--- src/rtl/idexwb_fwd_pipe.sv ---
// Decode/execute/writeback pipeline with an internal register file, multi-cycle MUL and RAW
// hazard handling. Define FORWARD_EN to forward EX results instead of stalling on RAW hazards.
module idexwb_fwd_pipe #(
  parameter int unsigned WIDTH   = 32,
  parameter int unsigned NREGS   = 32,
  parameter int unsigned AW      = 5,
  parameter int unsigned MUL_LAT = 2
) (
  input  logic             clk,
  input  logic             rst,
  input  logic             start,
  input  logic [2:0]       opcode,
  input  logic [AW-1:0]    Rs1,
  input  logic [AW-1:0]    Rs2,
  input  logic [AW-1:0]    Rd,
  input  logic [11:0]      imm,
  output logic             stall,
  output logic [WIDTH-1:0] res,
  output logic [AW-1:0]    Rdout,
  output logic             wb_valid
);

  typedef enum logic [2:0] {
    OpNop  = 3'b000,
    OpAdd  = 3'b001,
    OpMul  = 3'b010,
    OpAddi = 3'b011,
    OpSub  = 3'b100,
    OpAnd  = 3'b101,
    OpOr   = 3'b110,
    OpXor  = 3'b111
  } op_e;

`ifdef FORWARD_EN
  localparam bit FwdEn = 1'b1;
`else
  localparam bit FwdEn = 1'b0;
`endif
  localparam int unsigned CW = $clog2(MUL_LAT + 1);

  logic [WIDTH-1:0] rf_q [NREGS];

  logic             ex_valid_q;
  op_e              ex_op_q;
  logic [AW-1:0]    ex_rd_q;
  logic [WIDTH-1:0] ex_a_q, ex_b_q;
  logic [CW-1:0]    mul_cnt_q;

  logic             wb_valid_q;
  logic [AW-1:0]    wb_rd_q;
  logic [WIDTH-1:0] wb_res_q;

  op_e              op_in;
  logic             issue_req, uses_rs2, ex_writes, hit1, hit2, mul_busy, accept;
  logic [WIDTH-1:0] ex_result, imm_ext, rs1_val, rs2_val, opb;

  assign op_in     = op_e'(opcode);
  assign issue_req = start && (op_in != OpNop);
  assign uses_rs2  = (op_in != OpAddi);
  assign ex_writes = ex_valid_q && (ex_rd_q != '0);
  assign hit1      = ex_writes && (ex_rd_q == Rs1);
  assign hit2      = ex_writes && (ex_rd_q == Rs2);
  // MUL holds EX until its final cycle; in that final cycle its product is already available.
  assign mul_busy  = ex_valid_q && (ex_op_q == OpMul) && (mul_cnt_q != '0);
  assign stall     = mul_busy || (!FwdEn && issue_req && (hit1 || (uses_rs2 && hit2)));
  assign accept    = issue_req && !stall;
  assign imm_ext   = WIDTH'($signed(imm));

  always_comb begin
    ex_result = '0;
    unique case (ex_op_q)
      OpAdd, OpAddi: ex_result = ex_a_q + ex_b_q;
      OpMul:         ex_result = ex_a_q * ex_b_q;
      OpSub:         ex_result = ex_a_q - ex_b_q;
      OpAnd:         ex_result = ex_a_q & ex_b_q;
      OpOr:          ex_result = ex_a_q | ex_b_q;
      OpXor:         ex_result = ex_a_q ^ ex_b_q;
      default:       ex_result = '0;
    endcase
  end

  // Operand source priority: EX forward (if enabled) > WB bypass > register file.
  function automatic logic [WIDTH-1:0] pick(input logic [AW-1:0] a, input logic ex_hit,
                                            input logic [WIDTH-1:0] ex_val,
                                            input logic wb_hit, input logic [WIDTH-1:0] wb_val,
                                            input logic [WIDTH-1:0] rf_val);
    if (a == '0)             return '0;
    else if (FwdEn && ex_hit) return ex_val;
    else if (wb_hit)         return wb_val;
    else                     return rf_val;
  endfunction

  always_comb begin
    rs1_val = pick(Rs1, hit1, ex_result, wb_valid_q && (wb_rd_q == Rs1), wb_res_q,
                   (32'(Rs1) < NREGS) ? rf_q[Rs1] : '0);
    rs2_val = pick(Rs2, hit2, ex_result, wb_valid_q && (wb_rd_q == Rs2), wb_res_q,
                   (32'(Rs2) < NREGS) ? rf_q[Rs2] : '0);
    opb     = (op_in == OpAddi) ? imm_ext : rs2_val;
  end

  always_ff @(posedge clk or negedge rst) begin
    if (!rst) begin
      ex_valid_q <= 1'b0;
      ex_op_q    <= OpNop;
      ex_rd_q    <= '0;
      ex_a_q     <= '0;
      ex_b_q     <= '0;
      mul_cnt_q  <= '0;
      wb_valid_q <= 1'b0;
      wb_rd_q    <= '0;
      wb_res_q   <= '0;
      for (int i = 0; i < int'(NREGS); i++) rf_q[i] <= '0;
    end else begin
      if (wb_valid_q && (wb_rd_q != '0) && (32'(wb_rd_q) < NREGS)) rf_q[wb_rd_q] <= wb_res_q;
      if (mul_busy) begin
        mul_cnt_q  <= mul_cnt_q - 1'b1;
        wb_valid_q <= 1'b0;
      end else begin
        wb_valid_q <= ex_valid_q;
        if (ex_valid_q) begin
          wb_rd_q  <= ex_rd_q;
          wb_res_q <= ex_result;
        end
        ex_valid_q <= accept;
        if (accept) begin
          ex_op_q   <= op_in;
          ex_rd_q   <= Rd;
          ex_a_q    <= rs1_val;
          ex_b_q    <= opb;
          mul_cnt_q <= (op_in == OpMul) ? CW'(MUL_LAT - 1) : '0;
        end
      end
    end
  end

  assign res      = wb_res_q;
  assign Rdout    = wb_rd_q;
  assign wb_valid = wb_valid_q;

endmodule

--- config.mk ---
export PLATFORM = asap7
export DESIGN_NAME = idexwb_fwd_pipe
export DESIGN_NICKNAME = d
export VERILOG_FILES = /design/src/rtl/idexwb_fwd_pipe.sv
export SDC_FILE = /design/constraint.sdc
export NUM_CORES = 2
export LEC_CHECK = 0
export BUFFER_PORTS_ARGS = -buffer_cell BUFx2_ASAP7_75t_R
export CAP_MARGIN = 20
export CORE_MARGIN = 0.5
export CORE_UTILIZATION = 40
export CORNER = WC
export DETAILED_ROUTE_END_ITERATION = 8
export PLACE_DENSITY = 0.57
export REMOVE_ABC_BUFFERS = 1
export SKIP_CTS_REPAIR_TIMING = 1
export SYNTH_ARGS = -nofsm -noshare
export SYNTH_HDL_FRONTEND = slang
export SYNTH_SLANG_ARGS = --single-unit
--- constraint.sdc ---
# times in ps, capacitances in fF
create_clock -name clk -period 3520 [get_ports clk]
set_clock_uncertainty 5 [all_clocks]
set_input_delay 880 -clock clk [delete_from_list [all_inputs] [get_ports clk]]
set_output_delay 880 -clock clk [all_outputs]
set_load 5 [all_outputs]
; ---- After elaboration in Yosys (flattened, before gate mapping)
; Index checks and enable logic that the tools add are counted.
; Widths: inputs -> output; s select.
[classes]
add_sub_neg = 3
mul = 1
div_mod_pow = 0
magnitude_cmp = 4
eq_ne = 14
n_shift = 0
n_mux = 19
n_bitwise = 7
n_reduce_logical = 26
[ops]
columns = operator, count
row1 = $bwmux 1024, 1
row2 = $bmux 32 s5, 2
row3 = $mux 32, 10
row4 = $pmux 32 s6, 1
row5 = $demux 32 s5, 1
row6 = $add 32x32->32, 1
row7 = $and 32x32->32, 1
row8 = $mul 32x32->32, 1
row9 = $or 32x32->32, 1
row10 = $sub 32x32->32, 1
row11 = $xor 32x32->32, 1
row12 = $eq 5x5->1, 4
row13 = $ge 6x6->1 const B, 3
row14 = $not 5->6, 3
row15 = $logic_and 1x1->1, 13
row16 = $eq 3x2->1 const B, 4
row17 = $eq 3x3->1 const B, 4
row18 = $logic_not 5->1, 2
row19 = $reduce_bool 5->1, 2
row20 = $lt 6x1->1 const B, 1
row21 = $mux 2, 2
row22 = $reduce_and 2->1, 2
row23 = $reduce_bool 2->1, 2
row24 = $eq 3x1->1 const B, 1
row25 = 8 further kinds, 10
[totals]
regBits = 1137
latch_bits = 0
ramBits = 0
romBits = 0
inputBits = 33
wordCells = 115
mem_count = 0

; ---- Depth between registers and ports, before layout
[logic_depth]
word_depth = 11
depth_mapped = 37

; ---- Worst setup path before layout
; OpenSTA, ideal clock, no wires.
[synth_path]
path_type = input-to-output
startpoint = input Rs2[4]
endpoint = output stall
arrival_time_ps = 1150.8
required_time_ps = 2635.0
setup_slack_ps = 1484.2
cell_stages = 6
path_cell_list = BUFx2 > XNOR2x2 > OR4x1 > OR3x1 > AO21x1 > NAND2x1
[synth_between]
elab_chain_cells = 6
[synth_lines]
columns = item, line
row1 = "start, declared", 14  ; input logic [AW-1:0] Rs2,
row2 = $eq 5x5->1, 62  ; assign hit2 = ex_writes && (ex_rd_q == Rs2);
row3 = $logic_and 1x1->1, 62
row4 = $logic_and 1x1->1, 65  ; assign stall = mul_busy || (!FwdEn && issue_req && (hit1 || (uses_rs2 && hit2)));
row5 = $logic_or 1x1->1, 65
row6 = $logic_and 1x1->1, 65
row7 = $logic_or 1x1->1, 65
row8 = "end, declared", 17  ; output logic stall,
; No other way between the ends.

; ---- Worst setup path after layout
[layout_path]
startpoint = input opcode[2]
endpoint = output stall
[layout_between]
elab_chain_cells = 5
[layout_lines]
columns = item, line
row1 = "start, declared", 12  ; input logic [2:0] opcode,
row2 = $ne 3x2->1, 59  ; assign uses_rs2 = (op_in != OpAddi);
row3 = $logic_and 1x1->1, 65
row4 = $logic_or 1x1->1, 65
row5 = $logic_and 1x1->1 *, 65
row6 = $logic_or 1x1->1 *, 65
; Mark *: on every way between the ends. The rest lies on a longest branch, timed or not.

==> results.md <==
* Outcome: finished with violations
* Failing checks: slew limit
* Die width at 58.2 um
* Final HPWL DP at 28700 um
* Distinct cells, synth at 50
* F_max at 456 MHz
* Max clock buf depth at 3
* Layout cell share with drive strength beyond 1 at 0.294
* Sink Count at 1105
* Clock-pin slew on the worst setup and hold paths at 24 ps
* Compound-cell area share of the yosys netlist at 0.264
* Avg Vias per Cell at 9.09
* Via count at 107000
* # diodes at 0
* Syn avg cell area at 0.123 um^2
* Main combinational cell family by area after synthesis: compound AO/OA/AOI/OAI gates
* Critical-path maximum fanout at 17
* I/O Buffers at 71
* Total negative slack at 0 ps
* Global-route wire length before repair at 62900 um
* Hold Crit Class: flop to flop
* Critical path's most frequent cell: BUFx2
* Total Die Area at 3390 um^2
* GPL Wtd Cong at 0.617
* Routed Wire Length at 45800 um
* Final net count at 11600
* Critical path, cell by cell: BUFx2, INVx1, AND3x1, BUFx2, OR4x1, OR3x1, AO21x1, NAND2x1, BUFx2
* Synth Warn # at 1
* Area share of fa/ha/maj cells after synthesis at 0.0673
* Total Routing Usage GR at 0.156
* Worst Tran Pin Value at 321 ps
* CP delay by family, top: simple AND/OR/NAND/NOR gates
* XOR/XNOR share of the synthesized area at 0.0364
* Max_cap viols at 0
* CP bufs+invs at 4
* Die height at 58.2 um
* Slew margin rel. at -0.00156
* CP Capture Type: primary output
* Drt pass-1 iters at 5
* Clock Latency Late Sink at 140 ps
* CTS HTree Levels at 3
* RSZ-0062 raised after global routing: no
* Total global routing overflow at 0
* Final worst-path cycle share at 0.623
* Req. time, crit path at 2635 ps
* Tmin final at 2192 ps
* Number of I/O pins at 72
* Effective utilization at floorplan at 0.402
* CP startpoint kind: primary input
* CORE AREA at 3260 um^2
* Synthesized cell area at 1310 um^2
* Flip-flop and latch count after synthesis at 1105
* CP peak stage delay at 71 ps
* CTS tree: built
* DRC at 0
* Simple-gate share of the synthesized area at 0.209
* Slowest CP cell: OR4x1
* Register area at 419 um^2
* Fin. max-slew vios at 8
* Worst Path Arrival at 1307 ps
* Syn Inst Count at 10600
* Area grow syn2layout at 5.01%
* Flop2flop setup slack at 1588 ps
* Row count at 211
* Sequential cell area fraction in the yosys report at 0.320
* Worst setup path class: primary input to primary output
* Final setup violation count at 0
* Root Buffer: BUFx16f
* Multi-input gate area at 756 um^2
* Wire per inst at 3.88 um
* # fillers at 16300
* Largest net degree at the start of global routing at 76
* Antenna Nets Post-Route at 0
* CTS Buf Count at 71
* Number of global-route vias before repair at 90200
* Initial drt markers at 3150
* Final hold vios at 0
==> routing by layer <==
layer,up-vias,wire (um),global-route usage
M1,34200,-,-
M2,62400,15100,0.353
M3,9856,22300,0.322
M4,881,6580,0.0475
M5,23,1730,0.0373
M6,14,67,0.00184
M7,-,49,0.00121
==> area by class of cell <==
class	instances	area share
multi-input combinational	7126	0.550
sequential	1105	0.304
inverter	1335	0.0431
tie	1105	0.0351
clock buffer	110	0.0279
timing repair buffer	379	0.0249
tap	635	0.0135
clock inverter	18	0.00160
==> synth_stat cells (all sizes together) <==
master / n / area [um^2]
AOI22: 7 / 1.02
OAI21: 107 / 12.5
FA: 397 / 81.0
NAND2: 1377 / 120
OR2: 106 / 9.36
AND2: 137 / 12.0
AO22: 3 / 0.394
OA21: 1251 / 128
AO221: 108 / 15.7
OA221: 1 / 0.233
INV: 1335 / 58.4
OA222: 9 / 1.57
AO21: 764 / 66.8
AO31: 1 / 0.233
AO33: 1 / 0.146
AND5: 5 / 0.583
AND4: 16 / 1.66
XOR2: 81 / 13.0
AO222: 5 / 0.875
OA211: 852 / 99.4
NAND3: 1 / 0.160
NOR3: 10 / 1.60
TIEHI: 1 / 0.0437
OA22: 20 / 2.92
OR5: 2 / 0.233
AOI221: 2 / 0.408
OR3: 635 / 55.5
AOI211: 4 / 0.700
AOI21: 31 / 3.62
NOR2: 646 / 56.5
AND3: 154 / 13.5
XNOR2: 216 / 34.8
AO32: 78 / 9.10
OA33: 1 / 0.146
OR4: 25 / 2.55
MAJ: 55 / 7.22
OAI22: 17 / 2.48
DFFASRHQN: 1105 / 419
BUF: 1047 / 77.0
AO211: 1 / 0.233
==> per-stage QoR <==
stage | utilization | instance area [um^2] | setup slack [ps] | std cells | hold slack, ps
final | 0.422 | 1380 | 1328 | 11800 | 91.3
after global routing | 0.422 | 1380 | 1313 | 11800 | 95.8
after CTS | 0.422 | 1380 | 1320 | 11800 | 92.0
after detailed placement | 0.410 | 1340 | 1321 | 11700 | 91.4
after global placement | 0.410 | 1340 | 1316 | 11700 | 93.5
after floorplan | - | 1280 | 1391 | 10700 | 82.0
==> registers in the layout, indices dropped and copies added (netlist names), 2 cells and up <==
name and flops:
mul_cnt_q 2, rf_q 992, res 32, Rdout 5
ex_a_q 32, ex_op_q 3, ex_b_q 32, ex_rd_q 5
==> final timing paths <==
path / start / to / cells past startpoint
setup / recovery: opcode[2] / stall / 9
hold / removal: res[0] / res[0] / 1
setup reg to reg: ex_b_q[7] / res[31] / 28
hold reg to reg: res[0] / res[0] / 1
max in group asynchronous: rst / rf_q[446] / 6
min in group asynchronous: rst / rf_q[136] / 1
==> cell families after synthesis <==
| family | after synthesis |
|---|---|
| compound gates | 3263 |
| other cells | 1 |
| xor+xnor | 297 |
| fa+ha+maj | 452 |
| simple gates | 3114 |
| flops | 1105 |
| buf+inv | 2382 |
==> placed cells by master, fill, tap and decap left out, types with 78 or more instances in the layout <==
master and count:
XNOR2x2 208, BUFx5 85, DFFASRHQNx1 1105, AND2x2 136
XOR2x2 81, OR2x2 105, AO32x1 78, NAND2x1 1377
OAI21x1 107, NOR2x1 646, AO21x1 762, TIEHIx1 1105
AO221x1 108, OA21x2 1251, OR3x1 635, INVx1 1288
FAx1 397, BUFx2 211, AND3x1 154, OA211x2 852
Power is left out: the tool's default activity adds up to more than one toggle a clock period on the data nets, which glitch-free logic cannot reach.
